This design was run with modified .lib files in place of the original ASAP7 PDK's. Gate delays, capacitances and power were changed (see the excerpt below), so these are not the results of the original ASAP7. The PDK's .lef, .gds and wire RC files are unchanged.

===== config.mk =====
export PLATFORM = asap7
export DESIGN_NAME = serial_tx_fifo
export DESIGN_NICKNAME = d
export VERILOG_FILES = /design/src/rtl/serial_tx_fifo.sv
export SDC_FILE = /design/constraint.sdc
export NUM_CORES = 2
export LEC_CHECK = 0
export ABC_AREA = 1
export BC_NLDM_LIB_FILES = /design/modified/asap7sc7p5t_AO_RVT_FF_nldm_211120.lib /design/modified/asap7sc7p5t_INVBUF_RVT_FF_nldm_220122.lib /design/modified/asap7sc7p5t_OA_RVT_FF_nldm_211120.lib /design/modified/asap7sc7p5t_SIMPLE_RVT_FF_nldm_211120.lib /design/modified/asap7sc7p5t_SEQ_RVT_FF_nldm_220123.lib
export BUFFER_PORTS_ARGS = -buffer_cell BUFx2_ASAP7_75t_R
export CAP_MARGIN = 20
export CORE_ASPECT_RATIO = 0.9
export CORE_MARGIN = 1
export CORE_UTILIZATION = 65
export CORNER = BC
export DETAILED_ROUTE_END_ITERATION = 12
export PLACE_DENSITY = 0.84
export SETUP_SLACK_MARGIN = 40.0
export SYNTH_ARGS = -nofsm -noshare
export SYNTH_HDL_FRONTEND = slang
export SYNTH_SLANG_ARGS = --single-unit

===== constraint.sdc =====
# times in ps, capacitances in fF
create_clock -name clk -period 660 [get_ports clk]
set_input_delay 66 -clock clk [delete_from_list [all_inputs] [get_ports clk]]
set_output_delay 66 -clock clk [all_outputs]
set_load 0.5 [all_outputs]

===== src/rtl/serial_tx_fifo.sv =====
// UART transmitter (8N1 / 8N2, LSB first) fed by a byte FIFO.
// TX and busy decode straight from the state register, so reset returns the line high at once.
module serial_tx_fifo #(
  parameter int CLK_IN    = 0,
  parameter int BAUD      = 0,
  parameter int DEPTH     = 512,
  parameter int STOP_BITS = 1
) (
  input  logic                     clk,
  input  logic                     rst_n,
  input  logic                     wr_en,
  input  logic [7:0]               din,
  output logic                     full,
  output logic                     empty,
  output logic [$clog2(DEPTH):0]   data_count,
  output logic                     overflow,
  output logic                     busy,
  output logic                     TX
);

  localparam int AW        = $clog2(DEPTH);
  // A zero BAUD must not break elaboration; a real instance always sets both rates.
  localparam int BAUD_SAFE = (BAUD > 0) ? BAUD : 1;
  localparam int DIV_RAW   = CLK_IN / BAUD_SAFE;
  localparam int BAUD_DIV  = (DIV_RAW < 2) ? 2 : DIV_RAW;
  localparam int STOP_LEN  = ((STOP_BITS == 2) ? 2 : 1) * BAUD_DIV;
  localparam int CW        = $clog2(STOP_LEN);

  localparam logic [CW-1:0] BIT_LAST  = CW'(BAUD_DIV - 1);
  localparam logic [CW-1:0] STOP_LAST = CW'(STOP_LEN - 1);
  localparam logic [AW:0]   FULL_CNT  = (AW + 1)'(DEPTH);

  typedef enum logic [1:0] {IDLE, START, DATA, STOP} state_t;

  state_t         state, state_next;
  logic [CW-1:0]  bit_cnt, bit_cnt_next;
  logic [2:0]     bit_idx, bit_idx_next;
  logic [7:0]     shift_reg, shift_next;
  logic           tx_next;

  logic [7:0]     mem [DEPTH];
  logic [AW-1:0]  wr_ptr, rd_ptr;
  logic [AW:0]    count_next;
  logic           push, pop;

  // A write while full is dropped; full wins even when a pop happens that cycle.
  assign push = wr_en && !full;

  always_comb begin
    count_next = data_count;
    case ({push, pop})
      2'b10:   count_next = data_count + (AW + 1)'(1);
      2'b01:   count_next = data_count - (AW + 1)'(1);
      default: count_next = data_count;
    endcase
  end

  always_ff @(posedge clk) begin
    if (push) mem[wr_ptr] <= din;
  end

  always_ff @(posedge clk or negedge rst_n) begin
    if (!rst_n) begin
      wr_ptr     <= '0;
      rd_ptr     <= '0;
      data_count <= '0;
      full       <= 1'b0;
      empty      <= 1'b1;
      overflow   <= 1'b0;
    end else begin
      if (push) wr_ptr <= wr_ptr + AW'(1);
      if (pop)  rd_ptr <= rd_ptr + AW'(1);
      data_count <= count_next;
      full       <= (count_next == FULL_CNT);
      empty      <= (count_next == '0);
      overflow   <= wr_en && full;
    end
  end

  always_ff @(posedge clk or negedge rst_n) begin
    if (!rst_n) begin
      state     <= IDLE;
      bit_cnt   <= '0;
      bit_idx   <= '0;
      shift_reg <= '0;
    end else begin
      state     <= state_next;
      bit_cnt   <= bit_cnt_next;
      bit_idx   <= bit_idx_next;
      shift_reg <= shift_next;
    end
  end

  // pop is only raised against the registered empty flag, so a byte written
  // into an empty FIFO is taken on the following cycle.
  always_comb begin
    state_next   = state;
    bit_cnt_next = bit_cnt + CW'(1);
    bit_idx_next = bit_idx;
    shift_next   = shift_reg;
    pop          = 1'b0;
    tx_next      = 1'b1;
    case (state)
      IDLE: begin
        bit_cnt_next = '0;
        if (!empty) begin
          pop        = 1'b1;
          shift_next = mem[rd_ptr];
          state_next = START;
        end
      end
      START: begin
        tx_next = 1'b0;
        if (bit_cnt == BIT_LAST) begin
          bit_cnt_next = '0;
          bit_idx_next = '0;
          state_next   = DATA;
        end
      end
      DATA: begin
        tx_next = shift_reg[0];
        if (bit_cnt == BIT_LAST) begin
          bit_cnt_next = '0;
          shift_next   = {1'b0, shift_reg[7:1]};
          bit_idx_next = bit_idx + 3'd1;
          if (bit_idx == 3'd7) state_next = STOP;
        end
      end
      STOP: begin
        tx_next = 1'b1;
        if (bit_cnt == STOP_LAST) begin
          bit_cnt_next = '0;
          if (!empty) begin
            pop        = 1'b1;
            shift_next = mem[rd_ptr];
            state_next = START;
          end else begin
            state_next = IDLE;
          end
        end
      end
      default: begin
        bit_cnt_next = '0;
        state_next   = IDLE;
      end
    endcase
  end

  assign TX   = tx_next;
  assign busy = (state != IDLE);

endmodule


===== asap7_excerpts/config.mk =====
# Excerpt of asap7/config.mk
# A value set with ?= is a default, which the design's own settings replace.
export DONT_USE_CELLS          = *x1p*_ASAP7* *xp*_ASAP7*
export DONT_USE_CELLS          += SDF* ICG*
export MIN_ROUTING_LAYER       ?= M2
export MIN_CLK_ROUTING_LAYER   ?= M4
export MAX_ROUTING_LAYER       ?= M7

===== asap7_excerpts/tech.lef =====
# Excerpt of asap7/lef/asap7_tech_1x_201209.lef
LAYER M2
  TYPE ROUTING ;
  DIRECTION HORIZONTAL ;
  WIDTH 0.018 ;
  PITCH 0.045 0.036 ;
END M2
LAYER M3
  TYPE ROUTING ;
  DIRECTION VERTICAL ;
  PITCH 0.036 ;
  WIDTH 0.018 ;
END M3
LAYER M4
  TYPE ROUTING ;
  DIRECTION HORIZONTAL ;
  PITCH 0.048 ;
  WIDTH 0.024 ;
END M4
LAYER M5
  TYPE ROUTING ;
  DIRECTION VERTICAL ;
  PITCH 0.048 ;
  WIDTH 0.024 ;
END M5
LAYER M6
  TYPE ROUTING ;
  DIRECTION HORIZONTAL ;
  PITCH 0.064 ;
  WIDTH 0.032 ;
END M6
LAYER M7
  TYPE ROUTING ;
  DIRECTION VERTICAL ;
  PITCH 0.064 ;
  WIDTH 0.032 ;
  TYPE ROUTING ;
  DIRECTION VERTICAL ;
END M7
# Excerpt of asap7/lef/asap7sc7p5t_28_R_1x_220121a.lef
SITE asap7sc7p5t
  CLASS CORE ;
  SIZE 0.054 BY 0.270 ;
END asap7sc7p5t

===== asap7_excerpts/setRC.tcl =====
# Excerpt of asap7/setRC.tcl
# Resistance in kohm and capacitance in fF, per um of wire. Final timing uses extracted values instead.
set_layer_rc -layer M2 -resistance 4.62311E-02 -capacitance 1.84542E-01
set_layer_rc -layer M3 -resistance 3.63251E-02 -capacitance 1.53955E-01
set_layer_rc -layer M4 -resistance 2.03083E-02 -capacitance 1.89434E-01
set_layer_rc -layer M5 -resistance 1.93005E-02 -capacitance 1.71593E-01
set_layer_rc -layer M6 -resistance 1.18619E-02 -capacitance 1.76146E-01
set_layer_rc -layer M7 -resistance 1.25311E-02 -capacitance 1.47030E-01
set_wire_rc -signal -resistance 3.23151E-02 -capacitance 1.73323E-01
set_wire_rc -clock -resistance 5.13971E-02 -capacitance 1.44549E-01

===== asap7_excerpts/modified/cells.lib =====
/* modified .lib (not the original values) */
/* An excerpt, not the whole library; the values are the modified ones that the flow read. It holds,
   for a selection of cell families, the type with the most total area after synthesis. Some cells
   of the worst setup path after synthesis are included. Some of that path's arcs have their delay
   table, with only the index points near the path's slews and loads. Of an arc's conditions, only
   those that set its delay on the path are kept. Further tables are examples, with their first few
   index points only. Units and nominal conditions, the same in each file, are given once. Other
   cells, attributes and tables are omitted. */
/* /design/modified/asap7sc7p5t_AO_RVT_FF_nldm_211120.lib (modified) */
library (asap7sc7p5t_AO_RVT_FF_nldm_211120) {
  delay_model : table_lookup;
  capacitive_load_unit (1,ff);
  leakage_power_unit : "1pW";
  time_unit : "1ps";
  voltage_unit : "1V";
  nom_voltage : 0.77;
  lu_table_template (delay_template_7x7_x1) {
    variable_1 : input_net_transition;
    variable_2 : total_output_net_capacitance;
  }
  power_lut_template (power_template_7x7_x1) {
    variable_1 : input_transition_time;
    variable_2 : total_output_net_capacitance;
  }
  cell (AO21x1_ASAP7_75t_R) {
    area : 0.08748;
    leakage_power () {
      value : 152.548;
    }
    pin (Y) {
      direction : output;
      function : "(A1 * A2) + (B)";
      internal_power () {
        related_pin : "B";
        when : "(!A1 * !A2)";
        rise_power (power_template_7x7_x1) {
          index_1 ("5, 10, 20");
          index_2 ("0.72, 1.44");
          values ( \
            "0.153212, 0.16042", \
            "0.145856, 0.151787", \
            "0.141548, 0.146925" \
          );
        }
      }
    }
    pin (A1) {
      direction : input;
      capacitance : 0.539407;
      rise_capacitance : 0.539407;
      fall_capacitance : 0.532089;
    }
    pin (A2) {
      direction : input;
      capacitance : 0.551731;
      rise_capacitance : 0.551731;
      fall_capacitance : 0.551581;
    }
    pin (B) {
      direction : input;
      capacitance : 0.551983;
      rise_capacitance : 0.545332;
      fall_capacitance : 0.551983;
    }
  }
  cell (AOI211x1_ASAP7_75t_R) {
    area : 0.17496;
    pin (Y) {
      direction : output;
      function : "(!A1 * !B * !C) + (!A2 * !B * !C)";
      timing () {
        related_pin : "B";
        timing_sense : negative_unate;
        timing_type : combinational;
        when : "(!A1 * A2 * !C)";
        cell_fall (delay_template_7x7_x1) {
          index_1 ("10, 20, 40");
          index_2 ("0.72, 1.44");
          values ( \
            "9.55087, 11.6359", \
            "12.2642, 14.9095", \
            "15.8631, 19.4076" \
          );
        }
      }
    }
    pin (A1) {
      direction : input;
      capacitance : 0.79672;
      rise_capacitance : 0.789177;
      fall_capacitance : 0.79672;
    }
    pin (A2) {
      direction : input;
      capacitance : 0.86739;
      rise_capacitance : 0.853633;
      fall_capacitance : 0.86739;
    }
    pin (B) {
      direction : input;
      capacitance : 0.848314;
      rise_capacitance : 0.834123;
      fall_capacitance : 0.848314;
    }
    pin (C) {
      direction : input;
      capacitance : 0.921922;
      rise_capacitance : 0.921922;
      fall_capacitance : 0.920486;
    }
  }
}
/* /design/modified/asap7sc7p5t_INVBUF_RVT_FF_nldm_220122.lib (modified) */
library (asap7sc7p5t_INVBUF_RVT_FF_nldm_211120) {
  lu_table_template (delay_template_7x7_x1) {
    variable_1 : input_net_transition;
    variable_2 : total_output_net_capacitance;
  }
  cell (BUFx2_ASAP7_75t_R) {
    area : 0.0729;
    leakage_power () {
      value : 128.728;
    }
    pin (Y) {
      direction : output;
      function : "A";
    }
    pin (A) {
      direction : input;
      capacitance : 0.432782;
      rise_capacitance : 0.432782;
      fall_capacitance : 0.43253;
    }
  }
  cell (BUFx6f_ASAP7_75t_R) {
    area : 0.1458;
    pin (Y) {
      direction : output;
      function : "A";
      timing () {
        related_pin : "A";
        timing_sense : positive_unate;
        timing_type : combinational;
        cell_rise (delay_template_7x7_x1) {
          index_1 ("10, 20");
          index_2 ("5.76, 11.52, 23.04");
          values ( \
            "22.2458, 26.7302, 35.0355", \
            "26.1802, 30.684, 39.0396" \
          );
        }
      }
    }
    pin (A) {
      direction : input;
      capacitance : 0.99987;
      rise_capacitance : 0.99987;
      fall_capacitance : 0.997215;
    }
  }
  cell (INVx1_ASAP7_75t_R) {
    area : 0.04374;
    leakage_power () {
      value : 47.2935;
    }
    pin (Y) {
      direction : output;
      function : "!A";
      timing () {
        related_pin : "A";
        timing_sense : negative_unate;
        timing_type : combinational;
        cell_rise (delay_template_7x7_x1) {
          index_1 ("5, 10, 20");
          index_2 ("0.72, 1.44, 2.88");
          values ( \
            "5.25102, 7.24765, 11.1574", \
            "6.74533, 8.94786, 12.84", \
            "8.86007, 11.7857, 16.3958" \
          );
        }
      }
    }
    pin (A) {
      direction : input;
      capacitance : 0.60167;
      rise_capacitance : 0.601637;
      fall_capacitance : 0.60167;
    }
  }
}
/* /design/modified/asap7sc7p5t_OA_RVT_FF_nldm_211120.lib (modified) */
library (asap7sc7p5t_OA_RVT_FF_nldm_211120) {
  lu_table_template (delay_template_7x7_x1) {
    variable_1 : input_net_transition;
    variable_2 : total_output_net_capacitance;
  }
  cell (OA21x2_ASAP7_75t_R) {
    area : 0.10206;
    leakage_power () {
      value : 159.831;
    }
    pin (Y) {
      direction : output;
      function : "(A1 * B) + (A2 * B)";
      timing () {
        related_pin : "A1";
        timing_sense : positive_unate;
        timing_type : combinational;
        cell_rise (delay_template_7x7_x1) {
          index_1 ("5, 10");
          index_2 ("1.44, 2.88");
          values ( \
            "20.9875, 24.3833", \
            "22.9486, 26.3452" \
          );
        }
      }
    }
    pin (A1) {
      direction : input;
      capacitance : 0.51942;
      rise_capacitance : 0.512501;
      fall_capacitance : 0.51942;
    }
    pin (A2) {
      direction : input;
      capacitance : 0.544732;
      rise_capacitance : 0.544732;
      fall_capacitance : 0.544674;
    }
    pin (B) {
      direction : input;
      capacitance : 0.53451;
      rise_capacitance : 0.53451;
      fall_capacitance : 0.528572;
    }
  }
}
/* /design/modified/asap7sc7p5t_SIMPLE_RVT_FF_nldm_211120.lib (modified) */
library (asap7sc7p5t_SIMPLE_RVT_FF_nldm_250407) {
  lu_table_template (delay_template_7x7) {
    variable_1 : input_net_transition;
    variable_2 : total_output_net_capacitance;
  }
  power_lut_template (power_template_7x7) {
    variable_1 : input_transition_time;
    variable_2 : total_output_net_capacitance;
  }
  cell (AND2x2_ASAP7_75t_R) {
    area : 0.08748;
    cell_leakage_power : 191.918;
    leakage_power () {
      value : 191.918;
    }
    pin (Y) {
      direction : output;
      function : "(A * B)";
    }
    pin (A) {
      direction : input;
      capacitance : 0.486353;
      rise_capacitance : 0.486353;
      fall_capacitance : 0.476643;
    }
    pin (B) {
      direction : input;
      capacitance : 0.496229;
      rise_capacitance : 0.49548;
      fall_capacitance : 0.496229;
    }
  }
  cell (AND4x2_ASAP7_75t_R) {
    area : 0.11664;
    pin (Y) {
      direction : output;
      function : "(A * B * C * D)";
      timing () {
        related_pin : "C";
        timing_sense : positive_unate;
        timing_type : combinational;
        cell_rise (delay_template_7x7) {
          index_1 ("20, 40");
          index_2 ("1.44, 2.88, 5.76");
          values ( \
            "34.9833, 39.0367, 45.6345", \
            "38.1696, 42.3072, 48.9722" \
          );
        }
      }
    }
    pin (A) {
      direction : input;
      capacitance : 0.564889;
      rise_capacitance : 0.56396;
      fall_capacitance : 0.564889;
    }
    pin (B) {
      direction : input;
      capacitance : 0.527732;
      rise_capacitance : 0.527732;
      fall_capacitance : 0.518336;
    }
    pin (C) {
      direction : input;
      capacitance : 0.525776;
      rise_capacitance : 0.525776;
      fall_capacitance : 0.516075;
    }
    pin (D) {
      direction : input;
      capacitance : 0.541024;
      rise_capacitance : 0.541024;
      fall_capacitance : 0.530509;
    }
  }
  cell (FAx1_ASAP7_75t_R) {
    area : 0.20412;
    cell_leakage_power : 221.054;
    leakage_power () {
      value : 221.054;
    }
    pin (CON) {
      direction : output;
      function : "(!A * !B) + (!A * !CI) + (!B * !CI)";
      timing () {
        related_pin : "CI";
        timing_sense : negative_unate;
        timing_type : combinational;
        when : "(!A * B)";
        cell_rise (delay_template_7x7) {
          index_1 ("10, 20, 40");
          index_2 ("1.44, 2.88");
          values ( \
            "23.3213, 32.777", \
            "27.1209, 36.5864", \
            "34.4318, 44.4603" \
          );
        }
      }
    }
    pin (SN) {
      direction : output;
      function : "(A * B * !CI) + (A * !B * CI) + (!A * B * CI) + (!A * !B * !CI)";
    }
    pin (A) {
      direction : input;
      capacitance : 1.96155;
      rise_capacitance : 1.96155;
      fall_capacitance : 1.95974;
    }
    pin (B) {
      direction : input;
      capacitance : 2.1523;
      rise_capacitance : 2.14916;
      fall_capacitance : 2.1523;
    }
    pin (CI) {
      direction : input;
      capacitance : 1.58524;
      rise_capacitance : 1.58308;
      fall_capacitance : 1.58524;
    }
  }
  cell (NAND2x1_ASAP7_75t_R) {
    area : 0.08748;
    cell_leakage_power : 94.1994;
    leakage_power () {
      value : 94.1994;
    }
    pin (Y) {
      direction : output;
      function : "(!A) + (!B)";
      timing () {
        related_pin : "A";
        timing_sense : negative_unate;
        timing_type : combinational;
        cell_rise (delay_template_7x7) {
          index_1 ("5, 10, 20");
          index_2 ("0.72, 1.44");
          values ( \
            "10.3141, 12.9771", \
            "12.494, 15.1729", \
            "16.3514, 19.5389" \
          );
        }
      }
    }
    pin (A) {
      direction : input;
      capacitance : 1.18688;
      rise_capacitance : 1.18688;
      fall_capacitance : 1.14984;
    }
    pin (B) {
      direction : input;
      capacitance : 1.1886;
      rise_capacitance : 1.18683;
      fall_capacitance : 1.1886;
    }
  }
  cell (NOR2x1_ASAP7_75t_R) {
    area : 0.08748;
    cell_leakage_power : 47.2491;
    leakage_power () {
      value : 47.2491;
    }
    pin (Y) {
      direction : output;
      function : "(!A * !B)";
      timing () {
        related_pin : "A";
        timing_sense : negative_unate;
        timing_type : combinational;
        cell_fall (delay_template_7x7) {
          index_1 ("40, 80");
          index_2 ("0.72, 1.44");
          values ( \
            "21.3469, 25.9763", \
            "27.8153, 33.7627" \
          );
        }
      }
      internal_power () {
        related_pin : "B";
        rise_power (power_template_7x7) {
          index_1 ("5, 10, 20");
          index_2 ("0.72, 1.44, 2.88");
          values ( \
            "1.02569, 1.04939, 1.06846", \
            "0.999333, 1.01899, 1.0449", \
            "0.994676, 1.00465, 1.02117" \
          );
        }
      }
    }
    pin (A) {
      direction : input;
      capacitance : 0.969602;
      rise_capacitance : 0.936948;
      fall_capacitance : 0.969602;
    }
    pin (B) {
      direction : input;
      capacitance : 0.982729;
      rise_capacitance : 0.982729;
      fall_capacitance : 0.980985;
    }
  }
  cell (OR2x2_ASAP7_75t_R) {
    area : 0.08748;
    cell_leakage_power : 126.023;
    leakage_power () {
      value : 126.023;
    }
    pin (Y) {
      direction : output;
      function : "(A) + (B)";
      timing () {
        related_pin : "A";
        timing_sense : positive_unate;
        timing_type : combinational;
        cell_rise (delay_template_7x7) {
          index_1 ("5, 10, 20");
          index_2 ("1.44, 2.88");
          values ( \
            "25.7107, 29.9502", \
            "28.5199, 32.7485", \
            "33.8146, 38.043" \
          );
        }
      }
    }
    pin (A) {
      direction : input;
      capacitance : 0.631531;
      rise_capacitance : 0.617662;
      fall_capacitance : 0.631531;
    }
    pin (B) {
      direction : input;
      capacitance : 0.629246;
      rise_capacitance : 0.629246;
      fall_capacitance : 0.628618;
    }
  }
  cell (TIEHIx1_ASAP7_75t_R) {
    area : 0.04374;
    cell_leakage_power : 0.847549;
    leakage_power () {
      value : 0.847549;
    }
    pin (H) {
      direction : output;
      function : "1";
    }
  }
  cell (XOR2x1_ASAP7_75t_R) {
    area : 0.17496;
    pin (Y) {
      direction : output;
      function : "(A * !B) + (!A * B)";
      timing () {
        related_pin : "A";
        timing_sense : positive_unate;
        timing_type : combinational;
        when : "!B";
        cell_rise (delay_template_7x7) {
          index_1 ("10, 20, 40");
          index_2 ("1.44, 2.88");
          values ( \
            "18.5288, 22.9375", \
            "21.2556, 25.6564", \
            "24.9081, 29.2641" \
          );
        }
      }
    }
    pin (A) {
      direction : input;
      capacitance : 1.46239;
      rise_capacitance : 1.46239;
      fall_capacitance : 1.45142;
    }
    pin (B) {
      direction : input;
      capacitance : 1.45935;
      rise_capacitance : 1.45935;
      fall_capacitance : 1.40655;
    }
  }
  cell (XOR2x2_ASAP7_75t_R) {
    area : 0.16038;
    cell_leakage_power : 217.654;
    leakage_power () {
      value : 217.654;
    }
    pin (Y) {
      direction : output;
      function : "(A * !B) + (!A * B)";
    }
    pin (A) {
      direction : input;
      capacitance : 0.85641;
      rise_capacitance : 0.790098;
      fall_capacitance : 0.85641;
    }
    pin (B) {
      direction : input;
      capacitance : 0.930296;
      rise_capacitance : 0.930296;
      fall_capacitance : 0.924672;
    }
  }
}
/* /design/modified/asap7sc7p5t_SEQ_RVT_FF_nldm_220123.lib (modified) */
library (asap7sc7p5t_SEQ_RVT_FF_nldm_220123) {
  lu_table_template (delay_template_7x7) {
    variable_1 : input_net_transition;
    variable_2 : total_output_net_capacitance;
  }
  power_lut_template (passive_power_template_7x1) {
    variable_1 : input_transition_time;
  }
  cell (DFFASRHQNx1_ASAP7_75t_R) {
    area : 0.37908;
    pin (QN) {
      direction : output;
      function : "IQN";
      timing () {
        related_pin : "CLK";
        timing_sense : non_unate;
        timing_type : rising_edge;
        cell_rise (delay_template_7x7) {
          index_1 ("5, 10, 20");
          index_2 ("0.72, 1.44, 2.88");
          values ( \
            "39.1605, 42.9043, 49.0837", \
            "40.7665, 44.5211, 50.7034", \
            "43.6368, 47.3918, 53.5736" \
          );
        }
      }
    }
    pin (CLK) {
      direction : input;
      capacitance : 0.4629;
      rise_capacitance : 0.4629;
      fall_capacitance : 0.462721;
    }
    pin (D) {
      direction : input;
      capacitance : 0.573555;
      rise_capacitance : 0.573555;
      fall_capacitance : 0.57087;
    }
    pin (RESETN) {
      direction : input;
      capacitance : 0.738676;
      rise_capacitance : 0.738676;
      fall_capacitance : 0.736279;
    }
    pin (SETN) {
      direction : input;
      capacitance : 1.0713;
      rise_capacitance : 1.06914;
      fall_capacitance : 1.0713;
    }
    ff (IQN,IQNN) {
      clear : "!SETN";
      clocked_on : "CLK";
      next_state : "!D";
      preset : "!RESETN";
    }
  }
  cell (DFFHQNx1_ASAP7_75t_R) {
    area : 0.2916;
    leakage_power () {
      value : 221.526;
    }
    pin (QN) {
      direction : output;
      function : "IQN";
    }
    pin (CLK) {
      direction : input;
      capacitance : 0.480249;
      rise_capacitance : 0.476053;
      fall_capacitance : 0.480249;
      internal_power () {
        when : "(!D * !QN)";
        fall_power (passive_power_template_7x1) {
          index_1 ("5, 10");
          values ( \
            "0.832129, 0.825412" \
          );
        }
      }
    }
    pin (D) {
      direction : input;
      capacitance : 0.571642;
      rise_capacitance : 0.571642;
      fall_capacitance : 0.569716;
    }
    ff (IQN,IQNN) {
      clocked_on : "CLK";
      next_state : "!D";
    }
  }
}

# results with the modified .lib
# The excerpt's cells in the synthesized netlist
[synth_cell_usage]
columns = ["cell", "n", "area_um2"]
rows = [
  ["DFFHQNx1", 4096, 1194.394],
  ["AO21x1", 7571, 662.311],
  ["NOR2x1", 3901, 341.259],
  ["BUFx2", 1757, 128.085],
  ["AND2x2", 796, 69.634],
  ["OA21x2", 653, 66.645],
  ["NAND2x1", 582, 50.913],
  ["DFFASRHQNx1", 45, 17.059],
  ["INVx1", 208, 9.098],
  ["XOR2x2", 29, 4.651],
  ["OR2x2", 42, 3.674],
  ["BUFx6f", 22, 3.208],
  ["AOI211x1", 3, 0.525],
  ["XOR2x1", 2, 0.350],
  ["FAx1", 1, 0.204],
  ["AND4x2", 1, 0.117],
  ["TIEHIx1", 1, 0.044],
  ["other types (21)", 2007, 228.964],
  ["all cells", 21717, 2781.135],
]

# Cell delays on the worst setup path before layout
# OpenSTA, ideal clock, no wires.
[synth_path_start]
path_kind = "reg2reg"
launch_clk_at_ps = 0.0
[synth_path_arcs]
columns = ["cell", "pins", "edge_in_out", "in_slew_ps", "load_fF", "arc_delay_ps", "out_arrival_ps"]
rows = [
  ["DFFASRHQNx1", "CLK to QN", "rise to rise", 0.0, 1.00, 39.0, 39.0],
  ["BUFx6f", "A to Y", "rise to rise", 16.3, 6.63, 25.4, 64.4],
  ["XOR2x1", "A to Y", "rise to rise", 15.7, 1.92, 21.6, 86.0],
  ["AOI211x1", "B to Y", "rise to fall", 23.2, 1.00, 13.9, 99.9],
  ["BUFx6f", "A to Y", "fall to fall", 25.0, 8.54, 31.6, 131.5],
  ["BUFx12f", "A to Y", "fall to fall", 17.2, 7.83, 25.7, 157.2],
  ["FAx1", "CI to CON", "fall to rise", 12.0, 2.73, 32.5, 189.7],
  ["NOR2x1", "A to Y", "rise to fall", 58.0, 0.95, 25.9, 215.6],
  ["AOI21x1", "A2 to Y", "fall to rise", 28.9, 2.68, 21.0, 236.6],
  ["NOR2x1", "B to Y", "rise to fall", 28.1, 1.93, 22.0, 258.6],
  ["NOR2x1", "B to Y", "fall to rise", 25.3, 0.79, 15.5, 274.0],
  ["XOR2x2", "A to Y", "rise to fall", 20.0, 0.95, 25.5, 299.6],
  ["AOI21x1", "A2 to Y", "fall to rise", 8.3, 1.65, 12.7, 312.3],
  ["AND4x2", "C to Y", "rise to rise", 20.0, 0.57, 32.6, 344.9],
]
[synth_path_end]
t_arrival_ps = 344.9
t_required_ps = 644.0
slack_ps = 299.1

# results with the modified .lib
==> impl_metrics.tcl <==
set metrics [dict create \
    dieArea_um2 4540 \
    finalPower_mw 43.5 \
    drt_iter0_markers 4556 \
    dr_wl_m4_mm 10.7 \
    layout.nets 20500 \
    clock-sinks 4141 \
    syn_avg_cell_area_um2 0.128 \
    ys_ff_latch 4141 \
    root_buffer "BUFx16f" \
    yosys.area.top_type "DFFHQNx1" \
    ys_top_cells_by_area "DFFHQNx1, AO21x1, NOR2x1" \
    min_path_type "input pin to flop" \
    synth-seq-area-share_pct 43.6 \
    critPathMaxFanout 46 \
    die_x_um 70.9 \
    final_cells 21300 \
    cp.arrival_ps 687 \
    grt_max_degree 92 \
    drtPass1Iterations 6 \
    fin_crit_sh_pct 82.8 \
    synthTopCellsByCount "AO21x1, DFFHQNx1, NOR2x1, BUFx2, AOI21x1" \
    critPathLaunchType "flop" \
    syn_to_final_growth_pct 1.76 \
    path_class "flop to flop" \
    numCtsBuffers 235 \
    fin_ws_ps 113 \
    synthMostInstantiatedCell "AO21x1" \
    port_buffers 25 \
    placed_area_um2 2700 \
    clock-skew-final_ps 16.3 \
    totalWireLength_mm 65.2 \
    fin_tns_setup_ps 0 \
    drv_cap 0 \
    die_h_um 64.1 \
    dpl.hpwl_mm 39.5 \
    yosysTopAreaCellShare_pct 42.9 \
    synthFlopType "DFFHQNx1" \
    clk_pin_slew_ps 22 \
    cts_tree "built" \
    diodes 0 \
    largest_registers "mem x4096, data_count x10" \
    rsz0062_at_grt "false" \
    status "finished clean" \
    largest_reg_flops 4096 \
    route.detailed.drc 0 \
    route.m3.wl_mm 30.9 \
    power_leakage_nw 2630 \
    end_kind "flop" \
    ctsHtreeMaxLevel 4 \
    grt_pass1_vias 166000 \
    postCtsSetupBuffers 0 \
    start_util_pct 65.3 \
    pwr_density_cell_nw_per_um2 15400 \
    netlist_area_um2 2780 \
    critPathRequiredTime_ps 800 \
    max_clock_freq_mhz 1830 \
    yosys_warnings 1 \
    wl_per_cell_um 3.05 \
    via_per_inst 8.96 \
    ant_nets 0 \
    slew_viol_final 0 \
    vias 191000 \
    final-setup-viol-count 0 \
    max_slew_margin_pct 6.69 \
    ioPinCount 26 \
    worst_pin_slew_ps 299 \
    synth-async-reset-ratio_pct 1.09 \
    grt_pass1_wl_mm 96.2 \
    post-route-min-period_ps 547 \
    synthCells 21700 \
    grt_overflow 0 \
    track_usage_pct 16.5 \
    clk-insertion-delay-late_ps 164 \
    row_count 229 \
    ctsHoldBuffers 37 \
    routabilityCongestion 0.602 \
    core_um2 4260 \
    drive_above_1_share_pct 12.1 \
    design_area_um2 2830 \
    ctsLongestPathBuffers 4 \
    yosysUniqueCellTypes 38 \
    post-place-cells 20900 \
    dr.max_layer_used "M7" \
    hold_viol 0 \
    post-place-ws_ps 149 \
    ir_drop_mv 6.33 \
    top_register "mem" \
    m2_length_mm 22.0 \
]
path summary, 6_finish.rpt:
path	start	end	slack [ps]	cells past startpoint
worst max-delay path	rd_ptr[1]	shift_reg[1]	113	13
worst min-delay path	din[6]	mem[414][6]	27	4
worst max register to register	rd_ptr[1]	shift_reg[1]	113	13
worst min register to register	mem[391][0]	mem[391][0]	38	1
max in group asynchronous	rst_n	empty	547	6
min in group asynchronous	rst_n	bit_idx[2]	37	6
per-stage QoR:
step,util [%],hold slack [ps]
finish,66.4,26.6
global route,66.4,19.2
CTS,66.4,1.71
detailed placement,63.3,37.9
global placement,63.3,37.5
floorplan,-,36.3
layer usage:
layer	track usage, %	vias to the layer above
M7	0	-
M6	0.173	8
M5	2.34	48
M4	5.13	993
M3	33.1	14900
M2	40.0	105000
M1	-	70700
layout by cell type (no fill, tap or decap), types with 3 or more instances in the layout:
cell	count
AND2x2	796
AND3x1	207
AND3x2	14
AO21x1	7571
AOI211x1	3
AOI21x1	1018
AOI22x1	7
BUFx16f	41
BUFx2	52
BUFx24	224
BUFx3	293
BUFx6f	219
BUFx8	8
DFFASRHQNx1	45
DFFHQNx1	4096
INVx1	203
INVx2	47
INVx3	5
INVx4	21
NAND2x1	582
NAND3x1	43
NOR2x1	3901
OA21x2	653
OA22x2	30
OAI21x1	295
OAI22x1	133
OR2x2	42
TIEHIx1	45
XOR2x2	29
power by group:
part | switching, mW | internal [mW] | total [mW] | leakage (nW)
combinational | 7.97 | 9.74 | 17.7 | 1680
sequential | 0.533 | 12.3 | 12.9 | 764
clock | 3.20 | 9.68 | 12.9 | 190
kinds of logic after synthesis:
logic type	Yosys count	synth area share, %
other	1	0.00157
buffers and inverters	2235	5.88
AOI/OAI and AO/OA	9717	32.7
adders and majority gates	1	0.00734
and+or+nand+nor	5590	17.7
xor gates and xnor gates	32	0.186
DFF	4141	43.6
final cells by class:
| class | instances | area, µm² |
|---|---|---|
| inverter | 211 | 9.55 |
| tie | 45 | 1.97 |
| fill | 20600 | 1430 |
| sequential | 4141 | 1210 |
| clock inverter | 75 | 6.81 |
| clock buffer | 356 | 122 |
| timing repair buffer | 481 | 52.1 |
| multi-input combinational | 15300 | 1410 |
| tap | 689 | 20.1 |
critical path: stages, from the launching register on:
cell and delay, ps:
DFFASRHQNx1 81, INVx6 40, BUFx6f 53, BUFx6f 52, AO21x1 35, AO21x1 19, AO21x1 18, AO21x1 22
AO21x1 30, NAND2x1 24, AOI21x1 15, NAND2x1 35, AOI21x1 17, OAI21x1 17
No activity file was read; power rests on OpenSTA's default activity.
